File: src/rtl/adj_btn_pkg.sv
// Shared types and default timing for the adjust-button conditioner (31.5 MHz clock).
// Auto-repeat is enabled by defining ADJ_AUTOREPEAT_EN.
package adj_btn_pkg;

  typedef enum logic [1:0] {
    ST_IDLE   = 2'd0,
    ST_HELD   = 2'd1,
    ST_REPEAT = 2'd2
  } state_t;

  localparam int unsigned DEF_DEBOUNCE_CYCLES = 315000;    // 10 ms
  localparam int unsigned DEF_REPEAT_DELAY    = 15750000;  // 0.5 s
  localparam int unsigned DEF_REPEAT_PERIOD   = 3150000;   // 100 ms

  localparam int unsigned NUM_CH = 3;
  localparam int unsigned CH_HRS = 0;
  localparam int unsigned CH_MIN = 1;
  localparam int unsigned CH_SEC = 2;

endpackage

File: src/rtl/adj_button_conditioner_channel.sv
// One button: 2-FF synchroniser, counter debounce, press/auto-repeat strobe FSM.
// Hold-to-repeat (HELD -> REPEAT) exists only when ADJ_AUTOREPEAT_EN is defined.
module adj_btn_channel
  import adj_btn_pkg::*;
#(
  parameter int unsigned DEBOUNCE_CYCLES = DEF_DEBOUNCE_CYCLES,
  parameter int unsigned REPEAT_DELAY    = DEF_REPEAT_DELAY,
  parameter int unsigned REPEAT_PERIOD   = DEF_REPEAT_PERIOD
) (
  input  logic clk,
  input  logic reset_n,
  input  logic raw,
  output logic pulse,
  output logic level
);

  localparam int unsigned DB_W = $clog2(DEBOUNCE_CYCLES) + 1;

  logic [1:0]      sync_ff;
  logic            sync;
  logic            differ;
  logic            flip;
  logic            level_nxt;
  logic            rise;
  logic [DB_W-1:0] db_cnt;
  state_t          state;
  state_t          state_nxt;
  logic            pulse_nxt;

`ifdef ADJ_AUTOREPEAT_EN
  localparam int unsigned REP_MAX = (REPEAT_DELAY > REPEAT_PERIOD) ? REPEAT_DELAY : REPEAT_PERIOD;
  localparam int unsigned REP_W   = $clog2(REP_MAX) + 1;
  logic [REP_W-1:0] rep_cnt;
  logic [REP_W-1:0] rep_nxt;
`endif

  always_ff @(posedge clk or negedge reset_n) begin
    if (!reset_n) sync_ff <= '0;
    else          sync_ff <= {sync_ff[0], raw};
  end

  assign sync = sync_ff[1];

  // The FSM looks at the level the debouncer is about to register so the
  // strobe lands on the same edge as the level change.
  always_comb begin
    differ    = (sync != level);
    flip      = differ && (db_cnt == DB_W'(DEBOUNCE_CYCLES - 1));
    level_nxt = level ^ flip;
    rise      = level_nxt && !level;
  end

  always_ff @(posedge clk or negedge reset_n) begin
    if (!reset_n) begin
      db_cnt <= '0;
      level  <= 1'b0;
    end else begin
      if (!differ || flip) db_cnt <= '0;
      else                  db_cnt <= db_cnt + DB_W'(1);
      level <= level_nxt;
    end
  end

  always_ff @(posedge clk or negedge reset_n) begin
    if (!reset_n) begin
      state   <= ST_IDLE;
      pulse   <= 1'b0;
`ifdef ADJ_AUTOREPEAT_EN
      rep_cnt <= '0;
`endif
    end else begin
      state   <= state_nxt;
      pulse   <= pulse_nxt;
`ifdef ADJ_AUTOREPEAT_EN
      rep_cnt <= rep_nxt;
`endif
    end
  end

`ifdef ADJ_AUTOREPEAT_EN
  always_comb begin
    state_nxt = state;
    rep_nxt   = rep_cnt;
    case (state)
      ST_IDLE: begin
        if (rise) begin
          state_nxt = ST_HELD;
          rep_nxt   = '0;
        end
      end
      ST_HELD: begin
        if (!level_nxt) begin
          state_nxt = ST_IDLE;
          rep_nxt   = '0;
        end else if (rep_cnt == REP_W'(REPEAT_DELAY - 1)) begin
          state_nxt = ST_REPEAT;
          rep_nxt   = '0;
        end else begin
          rep_nxt   = rep_cnt + REP_W'(1);
        end
      end
      ST_REPEAT: begin
        if (!level_nxt) begin
          state_nxt = ST_IDLE;
          rep_nxt   = '0;
        end else if (rep_cnt == REP_W'(REPEAT_PERIOD - 1)) begin
          rep_nxt   = '0;
        end else begin
          rep_nxt   = rep_cnt + REP_W'(1);
        end
      end
      default: begin
        state_nxt = ST_IDLE;
        rep_nxt   = '0;
      end
    endcase
  end

  // A release on a terminal-count edge wins over the repeat strobe.
  always_comb begin
    pulse_nxt = 1'b0;
    case (state)
      ST_IDLE:   pulse_nxt = rise;
      ST_HELD:   pulse_nxt = level_nxt && (rep_cnt == REP_W'(REPEAT_DELAY - 1));
      ST_REPEAT: pulse_nxt = level_nxt && (rep_cnt == REP_W'(REPEAT_PERIOD - 1));
      default:   pulse_nxt = 1'b0;
    endcase
  end
`else
  always_comb begin
    state_nxt = state;
    case (state)
      ST_IDLE: if (rise)       state_nxt = ST_HELD;
      ST_HELD: if (!level_nxt) state_nxt = ST_IDLE;
      default:                 state_nxt = ST_IDLE;
    endcase
  end

  always_comb begin
    pulse_nxt = 1'b0;
    if (state == ST_IDLE) pulse_nxt = rise;
  end
`endif

endmodule

File: src/rtl/adj_button_conditioner.sv
// Conditions the three raw clock-adjust buttons into single-cycle strobes for vga_clock.
// Auto-repeat on hold is enabled by defining ADJ_AUTOREPEAT_EN.
module adj_button_conditioner
  import adj_btn_pkg::*;
#(
  parameter int unsigned DEBOUNCE_CYCLES = DEF_DEBOUNCE_CYCLES,
  parameter int unsigned REPEAT_DELAY    = DEF_REPEAT_DELAY,
  parameter int unsigned REPEAT_PERIOD   = DEF_REPEAT_PERIOD
) (
  input  logic       clk,
  input  logic       reset_n,
  input  logic [2:0] btn_raw,
  output logic [2:0] adj_pulse,
  output logic [2:0] btn_level,
  output logic       any_held
);

  for (genvar ch = 0; ch < NUM_CH; ch++) begin : g_ch
    adj_btn_channel #(
      .DEBOUNCE_CYCLES (DEBOUNCE_CYCLES),
      .REPEAT_DELAY    (REPEAT_DELAY),
      .REPEAT_PERIOD   (REPEAT_PERIOD)
    ) u_channel (
      .clk     (clk),
      .reset_n (reset_n),
      .raw     (btn_raw[ch]),
      .pulse   (adj_pulse[ch]),
      .level   (btn_level[ch])
    );
  end

  assign any_held = |btn_level;

endmodule

File: config.mk
export PLATFORM = ihp-sg13g2
export DESIGN_NAME = adj_button_conditioner
export DESIGN_NICKNAME = d
export VERILOG_FILES = /design/src/rtl/adj_btn_pkg.sv /design/src/rtl/adj_button_conditioner_channel.sv /design/src/rtl/adj_button_conditioner.sv
export SDC_FILE = /design/constraint.sdc
export NUM_CORES = 1
export LEC_CHECK = 0
export ABC_AREA = 1
export BUFFER_PORTS_ARGS = -buffer_cell sg13g2_buf_4
export CORE_MARGIN = 20
export CORE_UTILIZATION = 54
export DETAILED_ROUTE_END_ITERATION = 10
export PLACE_DENSITY = 0.79
export SKIP_LAST_GASP = 1
export SYNTH_ARGS = -nofsm -noshare
export SYNTH_HDL_FRONTEND = slang
export SYNTH_SLANG_ARGS = --single-unit
File: constraint.sdc
create_clock -name clk -period 1.45 [get_ports clk]
set_input_delay 0.29 -clock clk [delete_from_list [all_inputs] [get_ports clk]]
set_output_delay 0.29 -clock clk [all_outputs]
set_load 0.01 [all_outputs]
* After elaboration in Yosys (flattened, before gate mapping)
Index checks and enable logic that the tools add are counted.
** Cells by class
- Add/subtract/negate cells :: 3
- Muxes and demuxes :: 15
- Bitwise logic cells :: 3
- Eq/ne operators :: 15
- Reduce and logical (&&, ||, !) cells :: 22
** Operators by type and width (count)
- 20-bit by 1-bit adder with 20-bit output, second input constant :: 3
- 20-bit by 19-bit equality test with 1-bit output, second input constant :: 3
- 20-bit two-way mux :: 3
- 2-bit two-way mux :: 6
- 2-bit one-hot mux with 2 select lines :: 3
- 2-bit by 1-bit equality test with 1-bit output, second input constant :: 3
- 1-bit logical AND :: 6
- 1-bit zero test :: 6
- 2-bit zero test :: 3
- 2-bit by 1-bit != test with 1-bit output, second input constant :: 3
- 2-bit != test, second input constant :: 3
- 2-bit AND reduction :: 3
- 1-bit logical OR :: 3
- 1-bit two-way mux :: 3
- 1-bit != test :: 3
- 3-bit OR reduction :: 1
- 1-bit bitwise XOR :: 3
** Word-level totals
- Register bits :: 78
- Word-level logic and storage cells :: 73
- Bits of input ports :: 5

* Longest topological paths before layout
Gate-level depths: netlist of run 1.
- Word-level depth :: 6
- Gate-level depth with buffers :: 13
- Gate-level depth less buffers :: 13

* Hierarchy
A second synthesis of run 1 with hierarchy kept.
** Second synthesis, totals
- Cells, all modules :: 360
- Area, all modules :: 6025.6 um2
** By module, submodules not included
- adj_btn_channel :: seq. area each 1224.7 um2, cells each 119, times used 3, area an instance 1999.5 um2
- adj_button_conditioner :: seq. area each 0.0 um2, cells each 3, times used 1, area an instance 27.2 um2

* Worst setup path after synthesis of run 1
Ideal clock, no wire load.
- Kind :: register to register
- Start point :: register g_ch[0].u_channel.db_cnt[0]
- End point :: register g_ch[0].u_channel.db_cnt[19]
- Data required time :: 1325 ps
- Clock period less this slack :: 1448 ps
- Arrival time :: 1323 ps
- Stages on the path, launching flop included :: 12
- Setup slack :: 2 ps
- Cells stage by stage :: dfrbpq_1 nand2_2 nor2b_2 nand2_2 nor2b_2 nand3_1 nor3_2 nand4_1 nor2_2 nand3_1 nor3_1 nor3_2
** On the way
- Longest elaborated chain between the ends :: 4
- Elaborated cells on any way between the ends :: 5
- Classes of those cells :: add/sub: 1; eq/ne: 1; mux: 1; reduce/logical: 2
** RTL lines
- start: declaration :: RTL line adj_button_conditioner_channel.sv:25 : logic [DB_W-1:0] db_cnt;
- start signal: assignment :: RTL line adj_button_conditioner_channel.sv:59 : else db_cnt <= db_cnt + DB_W'(1);
- branches (longest 3 deep; another with 20-bit by 1-bit adder with 20-bit output)
- 20-bit two-way mux * :: RTL line adj_button_conditioner_channel.sv:58 : if (!differ || flip) db_cnt <= '0;
Mark *: on every way between the ends.
A chain may end at the register's enable or synchronous reset.

* Final worst setup path of run 1
- Start point :: register g_ch[1].u_channel.db_cnt[1]
- End point :: register g_ch[1].u_channel.db_cnt[19]
** On the way
- Longest elaborated chain between the ends :: 4
- Elaborated cells on any way between the ends :: 5
- Classes of those cells :: add/sub: 1; eq/ne: 1; mux: 1; reduce/logical: 2
** RTL lines (RTL line)
- start: declaration :: adj_button_conditioner_channel.sv:25
- start signal: assignment :: adj_button_conditioner_channel.sv:59
- branches (longest 3 deep; another with 20-bit by 1-bit adder with 20-bit output)
- 20-bit two-way mux * :: adj_button_conditioner_channel.sv:58
Marked as above.

==> results of run 1 <==
-- how the worst max path moves through the flow --
stage	slack [ns]	cells after the start	to
after floorplan	0.002	11	g_ch[0].u_channel.db_cnt[19]
after global placement	0.07	9	g_ch[1].u_channel.db_cnt[19]
after detailed placement	-0.06	9	g_ch[1].u_channel.db_cnt[19]
after CTS	0.0005	9	g_ch[1].u_channel.db_cnt[19]
after global routing	-0.17	10	g_ch[1].u_channel.db_cnt[19]
final	-0.002	10	g_ch[1].u_channel.db_cnt[19]
-- repair_timing --
action,4_1_cts,5_1_grt
setup buffers,0,13
hold buffers,0,0
resized for setup,1,20
pin swaps,0,6
endpoints found under the setup margin,2,41
-- where the power goes --
part           internal [mW]  total, mW  switching, mW
Combinational         0.0297     0.0847         0.0549
Clock                  0.841       1.38          0.540
Sequential              2.82       2.83        0.00818
-- synth_stat cells --
cell type	instances	area share, %
nor3_2	5	1.3
a21oi_1	6	0.89
nand2b_1	5	0.74
o21ai_1	5	0.74
nor4_2	1	0.35
xor2_1	4	0.95
nand3_1	3	0.44
nand2_1	31	3.7
nor3_1	53	7.8
nand3b_1	1	0.21
buf_1	10	1.2
nor4_1	11	2.0
nor2_1	72	8.5
and2_1	5	0.74
nand4_1	14	2.5
nor2b_1	6	0.89
dfrbpq_1	75	60
xnor2_1	1	0.24
nand2_2	4	0.71
nor2b_2	3	0.62
inv_1	58	5.1
nor2_2	3	0.53
-- final cells by class --
cell class	count	area, um2
Fill cell	535	3720
Inverter	58	316
Sequential cell	75	3680
Clock inverter	5	27.2
Timing Repair Buffer	61	541
Multi-Input combinational cell	233	2140
Clock buffer	17	392
-- through the flow --
stage | TNS, ns | power, mW | util, % | setup WS [ns] | std cells
2_1_floorplan | 0 | 2.88 | - | 0.00174 | 376
4_1_cts | 0 | 4.31 | 64.1 | 0.000472 | 437
6_report | -0.00172 | 4.29 | 65.6 | -0.00172 | 449
3_3_place_gp | 0 | 2.93 | 60.2 | 0.0660 | 415
3_5_place_dp | -0.0599 | 2.93 | 60.2 | -0.0585 | 415
5_1_grt | -0.925 | 4.42 | 65.6 | -0.170 | 449
-- placed cells by master (no fill, tap or decap) --
master    synthesis  layout
o21ai_1           5       5
nand2b_1          5       5
nand3b_1          1       1
nor2b_2           3       3
dfrbpq_2          0       5
nand2_1          31      28
and2_1            5       5
nor3_1           53      47
buf_4             0      12
nand4_1          14      14
nor4_1           11      11
buf_2             0      10
buf_1            10      40
nor4_2            1       1
a21oi_1           6       6
nand3_1           3       3
nor2_2            3       7
inv_1            58      63
nor3_2            5      11
buf_8             0      16
xor2_1            4       4
nor2b_1           6       6
xnor2_1           1       1
dfrbpq_1         75      70
nand2_2           4       7
nor2_1           72      68
-- flip-flops by register name (all words and copies together), names as in the netlist --
register                count
g_ch.u_channel.sync_ff      6
g_ch.u_channel.state        3
g_ch.u_channel.level        3
g_ch.u_channel.pulse        3
g_ch.u_channel.db_cnt      60
-- worst max-delay path, delay by kind of cell (launching register included) --
family | cells | cell delay [ns]
buffers and inverters | 1 | 0.13
flip-flops | 1 | 0.19
AND/OR/NAND/NOR | 9 | 1.01
-- routing by layer --
metal / global-route usage [%] / vias to the layer above / share of wire, %
Metal1: - / 1417 / -
Metal2: 15.6 / 1173 / 58
Metal3: 8.84 / 37 / 40
Metal4: 0 / 0 / 2.5
Metal5: 0 / - / 0
-- kinds of logic (layout without fill, tap and decap cells) --
group           after synthesis  after routing  synth area share [%]
buf+inv                      68            141                  6.33
flops                        75             75                  59.9
compound gates               11             11                  1.63
xor+xnor                      5              5                  1.18
simple gates                217            217                  31.0
==> results.md, run 1 <==
- Vias per inst: about 6
- R2R Path End: g_ch[1].u_channel.db_cnt[19]
- Cell Rows: 27
- Cell chain of the critical path: nand3_1 > nor3_2 > nand4_1 > buf_2 > nor3_2 > nand4_1 > nor3_2 > nand4_1 > nand2_1 > nor2b_1
- Hold path depth: 1
- Peak supply drop: about 0.010 V
- Final Critical Period: 1.45 ns
- WL final: about 9000 um
- GP Congestion: 0.464
- Crit Path Max Fanout: 3
- Reg clk slew, reported paths: 0.03 ns
- Max incr delay on CP: around 0.19 ns
- Clock tree from TritonCTS: done
- Syn Inst Count: around 380
- Period utilisation layout: 100%
- DRC: 0
- Routed vias: about 2600
- Synth warn: 1
- Vias in the first global route: roughly 2500
- CP max-delay cell: dfrbpq_2
- Library cells used by synthesis: 22
- Dpl hpwl: 6580 um
- Syn Area/Cell: approximately 16 um2
- Cells on worst reg2reg path: 10
- Fraction of the yosys area taken by sequential cells: roughly three fifths
- Clk sinks: 75
- Final Instance Area: around 0.0071 mm2
- Initial antenna violation count: 0
- Highest clock rate: approximately 0.69 GHz
- Total grt overflow: 0
- WL Metal4: between 200 and 250 um
- Worst path required time: ~1.7 ns
- Slew margin rel.: 91.0%
- Metal3 wire length: 3560 um
- Status: finished with violations
- Share of cells above drive strength 1: between 10% and 20%
- Max Slew Vio Count: 0
- Hold_sp: btn_raw[2]
- WS Path Type: flop to flop
- Pin count of the biggest net entering global routing: 17
- Avg WL per Cell: 19.9 um
- Starting Density: a little under three fifths
- Arrival @ worst endpoint: 1.67 ns
- Worst slew pin tran: approximately 0.23 ns
- Setup ws final: -0.00172 ns
- Critical Path Sink Type: flop
- Hold WS: between 0.04 and 0.05 ns
- Pwr Density: 605 mW/mm2
- Crit path from: g_ch[1].u_channel.db_cnt[1]
- Reg2reg setup slack: -0.002 ns
- Htree depth: 4
- Num CTS Buffers: 17
- Metal2 Wirelength: roughly 5200 um
- Worst-Skew Late Latency: 0.33 ns
- Setup Skew: around 0.006 ns
- Port bufs: 11
- Failing checks: max-fanout violations, negative setup slack
- Core area: around 0.011 mm2
- Nets: around 450
- Leak: ~270 nW
- # Taps: 0
- Hold Path Class: input port to flop
- Ant diodes: 0
- Die H: ~150 um
- R2r startpoint: g_ch[1].u_channel.db_cnt[1]
- Area delta synth->final: 15.7%
- I/O pins: 12
- Clock Tree Root: buf_4
- Final hold vios: 0
- Max Cap Viol: 0
- Tot GR Track Use: under 10%
- Syn_nets: between 300 and 400
- End of the worst hold path: g_ch[2].u_channel.sync_ff[0]
- Placement Cell Area: around 0.0065 mm2
- Die ar.: 0.0215 mm2
- Max-fanout violation count: 1
- RSZ-0062 raised after global routing: true
- Drt first pass iters: 4
- 1st-iter DRT viols: 125
- ANT nets after route: 0
- Setup violations, final: 1
- First-pass GRT wire length: about 14000 um
- Bufs on Longest Clock Path: 2
- Die X: 147 um
- Mapped Area: a little over 0.006 mm2
- Flops & latches, synth: 75
- Startpoint types: flop
No activity file was read; power rests on OpenSTA's default activity.
==> run 2, diff against run 1 <==
--- a/config.mk
+++ b/config.mk
@@ -5,7 +5,6 @@
 export SDC_FILE = /design/constraint.sdc
 export NUM_CORES = 1
 export LEC_CHECK = 0
-export ABC_AREA = 1
 export BUFFER_PORTS_ARGS = -buffer_cell sg13g2_buf_4
 export CORE_MARGIN = 20
 export CORE_UTILIZATION = 54
==> run 2 against run 1 <==
The flow finishes with violations (max-fanout violations). Maximum frequency is 7.3% higher. Synthesized cell count shrank 11%. Total power decreased by 0.53%. Sequential cell count did not move. First-iteration DRC count is 31% lower. Core utilization fell by 2.3 points. Register-to-register slack better by 0.098 ns. Sequential power about the same. Die area grew 1.8%. Worst setup slack better by 0.098 ns. Synthesized area up 2.4%. Clock power about the same. Largest cell class unchanged. Highest routed layer unchanged.
==> results.md, run 2 <==
- Die ar.: between 0.02 and 0.025 mm2
- Final hold vios: 0
- GP Congestion: slightly below 0.5
- Clk sinks: between 70 and 80
- Metal2 Wirelength: between 4000 and 5000 um
- Failing checks: max-fanout violations
- Metal3 wire length: about 3500 um
- First-pass GRT wire length: 13600 um
- ANT nets after route: 0
- Setup ws final: 0.0964 ns
- Clock Tree Root: buf_4
- Bufs on Longest Clock Path: 2
- Max Cap Viol: 0
- Synth warn: 1
- Largest regs: g_ch.u_channel.db_cnt (60), g_ch.u_channel.sync_ff (6)
- Cell Rows: 27
- Clk pwr share: between 30% and 40%
- Overall Power: 4.27 mW
- DRC: 0
- Biggest register: g_ch.u_channel.db_cnt
- Num CTS Buffers: 17
- Max-fanout violation count: 1
- Hold Path Class: input port to flop
- WL Metal4: just over 90 um
- Period utilisation layout: between 90% and 100%
- Reg clk slew, reported paths: 0.03 ns
- Share of cells above drive strength 1: 10.6%
- CP Buf/Inv Count: 0
- Seq pwr share: about 66%
- Setup TNS: 0 ns
- Fraction of power spent switching nets: 13.6%
- Core area: 0.0110 mm2
- Placement Cell Area: roughly 0.0065 mm2
- Cell chain of the critical path: and4_1 > nand4_1 > nor4_1 > xnor2_1 > nor2_1
- Sw Pwr: slightly below 0.6 mW
- Max FFs per register: 60
- Syn_nets: ~340
- FF/Latch Area: approximately 0.0037 mm2
- 1st-iter DRT viols: 86
- WL final: 7870 um
- Post-synth top cells: 75 x dfrbpq_1, 69 x nor2_1, 31 x xnor2_1, 31 x xor2_1
- Arrival @ worst endpoint: 1.56 ns
- Cts repair resizes: 0
- Port bufs: 11
- RSZ-0062 raised after global routing: false
- Clock tree from TritonCTS: done
- Syn Area/Cell: 18.8 um2
- Place WS: between 0.1 and 0.15 ns
- Drt first pass iters: 4
- Cell taking the most area after synthesis: dfrbpq_1
- Worst-Skew Late Latency: between 0.3 and 0.4 ns
- Critical Path Sink Type: flop
- Top_reg_cell synth: dfrbpq_1
- Worst path required time: around 1.7 ns
- Top cell type's share of synthesized area: approximately three fifths
- Status: finished with violations
- Mapped Area: about 0.0063 mm2
- CP max-delay cell: nand4_1
- Top Layer Used: Metal4
- Vias per inst: ~6.0
- Cells on worst reg2reg path: 5
- Slew margin rel.: between 80% and 90%
- Pwr Density: between 600 and 700 mW/mm2
- # fillers: between 500 and 600
- Initial antenna violation count: 0
- Fraction of the yosys area taken by sequential cells: about three fifths
- Syn Inst Count: around 330
- WS Path Type: flop to flop
- Setup violations, final: 0
- Highest clock rate: about 0.74 GHz
- Hold WS: 0.0471 ns
- Area delta synth->final: 10.6%
- Post-CTS setup buffers: 0
- Peak supply drop: 0.00490 V
- Startpoint types: flop
- Starting Density: between 50 and 60%
- Die H: 148 um
- Leak: just under 300 nW
- Final Instance Area: roughly 0.0070 mm2
- I/O pins: 12
- Dpl hpwl: between 5000 and 6000 um
- Top delay family on crit path: simple AND/OR/NAND/NOR gates
- Total grt overflow: 0
- Setup Skew: 0.00649 ns
- Die X: ~150 um
- Pin count of the biggest net entering global routing: 17
- Worst slew pin tran: 0.327 ns
- Routed vias: roughly 2300
- Area of the multi-input gates: around 0.0025 mm2
- Synth area leaders: dfrbpq_1 58%, nor2_1 8.0%, xnor2_1 7.2%, xor2_1 7.2%, nand4_1 3.3%
- Max Slew Vio Count: 0
- Nets: between 300 and 400
- Crit Path Max Fanout: 6
- Vias in the first global route: between 2000 and 2500
- Hold path depth: 1
- # Taps: 0
- Library cells used by synthesis: 23
- Tot GR Track Use: between 5 and 6%
- Combinational fraction of design power: 1.9%
- Avg WL per Cell: between 20 and 25 um
- Max incr delay on CP: around 0.31 ns
- # hold bufs at CTS: 0
- Flops & latches, synth: 75
- Ant diodes: 0
- Most frequent cell after synthesis: dfrbpq_1
- Worst path depth: 5
- Htree depth: 4
- Int Power: ~3.7 mW
- Most common cell after layout, fill and taps aside: dfrbpq_1
- Final Critical Period: 1.35 ns
- Most frequent cells in the layout: 75 x dfrbpq_1, 69 x nor2_1, 31 x xor2_1, 31 x xnor2_1
## run 2: changes by cell type in the layout (fill, tap and decap cells not counted), sizes merged, moves of 4 or more
cell   before  now
nor3       58   10
xnor2       1   31
inv        63   15
nor2b       9    2
nor2       75   70
o21ai       5    1
nand4      14   19
xor2        4   31
buf        78   51
a21oi       6    0
and3        0    4
nand2      35   20
nand3       3   20
## run 2: worst register-to-register path, delay by kind of cell (launching register included)
family,cells,stage delay [ns]
AND/OR/NAND/NOR,4,0.87
flip-flops,1,0.21
XOR/XNOR,1,0.15
## run 2: final timing paths
kind,start,slack (ns),end
max,g_ch[1].u_channel.db_cnt[3],0.1,g_ch[1].u_channel.db_cnt[17]
min,btn_raw[0],0.05,g_ch[0].u_channel.sync_ff[0]
max reg2reg,g_ch[1].u_channel.db_cnt[3],0.1,g_ch[1].u_channel.db_cnt[17]
min reg2reg,g_ch[0].u_channel.sync_ff[0],0.19,g_ch[0].u_channel.sync_ff[1]
max in group asynchronous,reset_n,0.85,g_ch[0].u_channel.db_cnt[10]
min in group asynchronous,reset_n,0.17,g_ch[2].u_channel.db_cnt[0]
## run 2: stage by stage
step                cells  utilization [%]
floorplan             334                -
finish                377             63.3
CTS                   377             63.3
global placement      355             59.5
global route          377             63.3
detailed placement    355             59.5
## run 2: kinds of logic (layout without fill, tap and decap cells)
| kind of cell | after synthesis | after routing | share of synthesized area (%) |
|---|---|---|---|
| AOI/OAI and AO/OA | 1 | 1 | 0.144 |
| xor gates and xnor gates | 62 | 62 | 14.3 |
| buffers and inverters | 23 | 66 | 2.40 |
| DFF | 75 | 75 | 58.4 |
| muxes | 2 | 2 | 0.577 |
| and+or+nand+nor | 171 | 171 | 24.1 |
## run 2: power groups by stage
stage / Combinational (mW) / Sequential, mW / Clock, mW
floorplan: 0.0317 / 2.86 / 0
detailed placement: 0.0813 / 2.87 / 0
finish: 0.0806 / 2.84 / 1.35
CTS: 0.0820 / 2.84 / 1.38
global route: 0.0901 / 2.84 / 1.47
global placement: 0.0792 / 2.86 / 0
## run 2: cell type report
class                      instances  share of cell area (%)
clock buffer                      17                    5.64
timing repair buffer              34                    4.88
sequential                        75                    52.9
inverter                          10                   0.783
multi-input combinational        236                    35.4
clock inverter                     5                   0.392
## run 2: layer usage
metal	vias up	global-route usage, %
Metal5	-	0
Metal4	0	0
Metal3	14	8.97
Metal2	999	13.3
Metal1	1251	-
==> run 3, diff against run 2 <==
==> constraint.sdc (replaced) <==
create_clock -name clk -period 1.45 [get_ports clk]
set_input_delay 0.0725 -clock clk [delete_from_list [all_inputs] [get_ports clk]]
set_output_delay 0.0725 -clock clk [all_outputs]
set_load 0.01 [all_outputs]
==> run 3 against run 2 <==
The flow still finishes with violations (max-fanout violations). Core utilization increased by 0.18 points. Total power grew 0.29%. Design area grew 0.29%. First-iteration DRC count is 70% higher. Maximum frequency increased by 0.41%. Die area stayed put. Clock-buffer cell count unchanged. Clock skew grew 0.0066 ns. Hold slack improved by 0.026 ns. Global-route usage up 0.11 points. Sequential power is essentially flat. Combinational power up 3.2%. Largest power group unchanged.
==> results.md, run 3 (synthesis results as in run 2) <==
- Clk pwr share: around a third
- Highest clock rate: between 0.7 and 0.8 GHz
- Fraction of power spent switching nets: between 10% and 20%
- Die H: between 100 and 150 um
- Vias in the first global route: about 2500
- Failing checks: max-fanout violations
- 1st-iter DRT viols: around 150
- Most frequent cells in the layout: 75 x dfrbpq_1, 69 x nor2_1, 31 x xor2_1, 31 x xnor2_1
- Ant diodes: 0
- WL final: between 8000 and 9000 um
- Final Critical Period: 1.35 ns
- Port bufs: 11
- Avg WL per Cell: roughly 22 um
- Arrival @ worst endpoint: between 1.5 and 2 ns
- Starting Density: between 50 and 60%
- Cell Rows: 27
- Htree depth: 4
- Max Slew Vio Count: 0
- Cell chain of the critical path: and4_1 > nand4_1 > nor4_1 > xnor2_1 > nor2_1
- Core area: between 0.01 and 0.015 mm2
- Clock Tree Root: buf_4
- Vias per inst: 6.12
- Setup violations, final: 0
- Area delta synth->final: 10.9%
- Setup TNS: 0 ns
- Cells on worst reg2reg path: 5
- Die ar.: about 0.022 mm2
- Status: finished with violations
- Pwr Density: between 600 and 700 mW/mm2
- Biggest register: g_ch.u_channel.db_cnt
- I/O pins: 12
- Max Cap Viol: 0
- Final hold vios: 0
- Combinational fraction of design power: under 10%
- Num CTS Buffers: 17
- Sw Pwr: slightly below 0.6 mW
- Drt first pass iters: 4
- Max FFs per register: 60
- Clk sinks: 75
- Bufs on Longest Clock Path: 2
- Int Power: between 3 and 4 mW
- Worst-Skew Late Latency: 0.33 ns
- Seq pwr share: between 60% and 70%
- Hold WS: roughly 0.073 ns
- Largest regs: g_ch.u_channel.db_cnt (60), g_ch.u_channel.sync_ff (6)
- DRC: 0
- Post-layout util: between 60 and 70%
- Total grt overflow: 0
- # fillers: around 550
- Dpl hpwl: about 6000 um
- Nets: between 300 and 400
- Reg clk slew, reported paths: around 0.030 ns
- Post-CTS setup buffers: 0
- Routed vias: 2306
- Period utilisation layout: 93.0%
- Initial antenna violation count: 0
- Slew margin rel.: around 86%
- Worst path required time: 1.66 ns
- Inst Count DP: 352
- Critical Path Sink Type: flop
- Setup Skew: approximately 0.013 ns
- Hold Path Class: input port to async pin
- Tot GR Track Use: under 10%
- Startpoint types: flop
- Leak: around 280 nW
- WS Path Type: flop to flop
- CP max-delay cell: nand4_1
- Peak supply drop: ~0.0039 V
- Clock tree from TritonCTS: done
- Max-fanout violation count: 1
- Crit Path Max Fanout: 6
- # Taps: 0
- ANT nets after route: 0
- First-pass GRT wire length: 13800 um
- Share of cells above drive strength 1: a little under a tenth
- Die X: ~150 um
- Final instance count without filler cells: approximately 380
- Worst slew pin tran: 0.340 ns
- RSZ-0062 raised after global routing: false
- Pin count of the biggest net entering global routing: 17
- GP Congestion: between 0.4 and 0.5
- Max incr delay on CP: approximately 0.3 ns
- Most common cell after layout, fill and taps aside: dfrbpq_1
[run 3: cell types whose count changed in the layout (fill, tap and decap cells not counted)]
| cell | delta |
|---|---|
| or2_2 | -1 |
| buf_2 | -3 |
| dlygate4sd3_1 | +3 |
| or2_1 | +1 |
[run 3: area by class of cell]
type | instances | area, um2 | area share [%]
Clock buffer | 17 | 392 | 5.62
Clock inverter | 5 | 27.2 | 0.390
Multi-Input combinational cell | 236 | 2460 | 35.3
Timing Repair Buffer | 34 | 361 | 5.18
Inverter | 10 | 54.4 | 0.781
Sequential cell | 75 | 3670 | 52.7
[run 3: final timing paths]
check,start,to,slack (ns)
max in group asynchronous,reset_n,g_ch[0].u_channel.db_cnt[5],0.98
hold / removal,reset_n,g_ch[1].u_channel.db_cnt[13],0.07
setup reg to reg,g_ch[1].u_channel.db_cnt[0],g_ch[1].u_channel.db_cnt[17],0.10
setup / recovery,g_ch[1].u_channel.db_cnt[0],g_ch[1].u_channel.db_cnt[17],0.10
min in group clk,g_ch[0].u_channel.sync_ff[0],g_ch[0].u_channel.sync_ff[1],0.19
hold reg to reg,g_ch[0].u_channel.sync_ff[0],g_ch[0].u_channel.sync_ff[1],0.19
[run 3: power groups by stage]
stage                     sequential [mW]  clock [mW]  combinational [mW]
after floorplan                      2.86           0              0.0317
after global placement               2.86           0              0.0769
after detailed placement             2.87           0              0.0782
after CTS                            2.84        1.39              0.0842
after global routing                 2.84        1.47              0.0923
final                                2.84        1.36              0.0832
[run 3: metrics by stage]
stage	total power [mW]	worst slack [ns]	cell area (um2)
6_report	4.28	0.102	6970
5_1_grt	4.40	0.000555	6970
4_1_cts	4.31	0.131	6970
3_5_place_dp	2.94	0.147	6500
3_3_place_gp	2.94	0.218	6500
2_1_floorplan	2.89	0.241	6290
[run 3: per-layer routing]
layer | part of all wire [%] | routed length [um] | up-vias | GRT usage, %
Metal5 | 0 | 0 | - | 0
Metal4 | 1.1 | 87 | 0 | 0
Metal3 | 45 | 3720 | 20 | 9.42
Metal2 | 53 | 4380 | 1034 | 13.2
Metal1 | - | - | 1252 | -
[run 3: what timing repair did]
action	CTS	global route
setup endpoints to repair	0	4
gates resized for setup	0	1
hold buffers	3	0
hold endpoints to repair	3	0
[run 3: critical path: cells and delay by family, from the launching register on]
kind	cells	cell delay, ns
xor gates and xnor gates	1	0.15
DFF	1	0.23
and+or+nand+nor	4	0.85
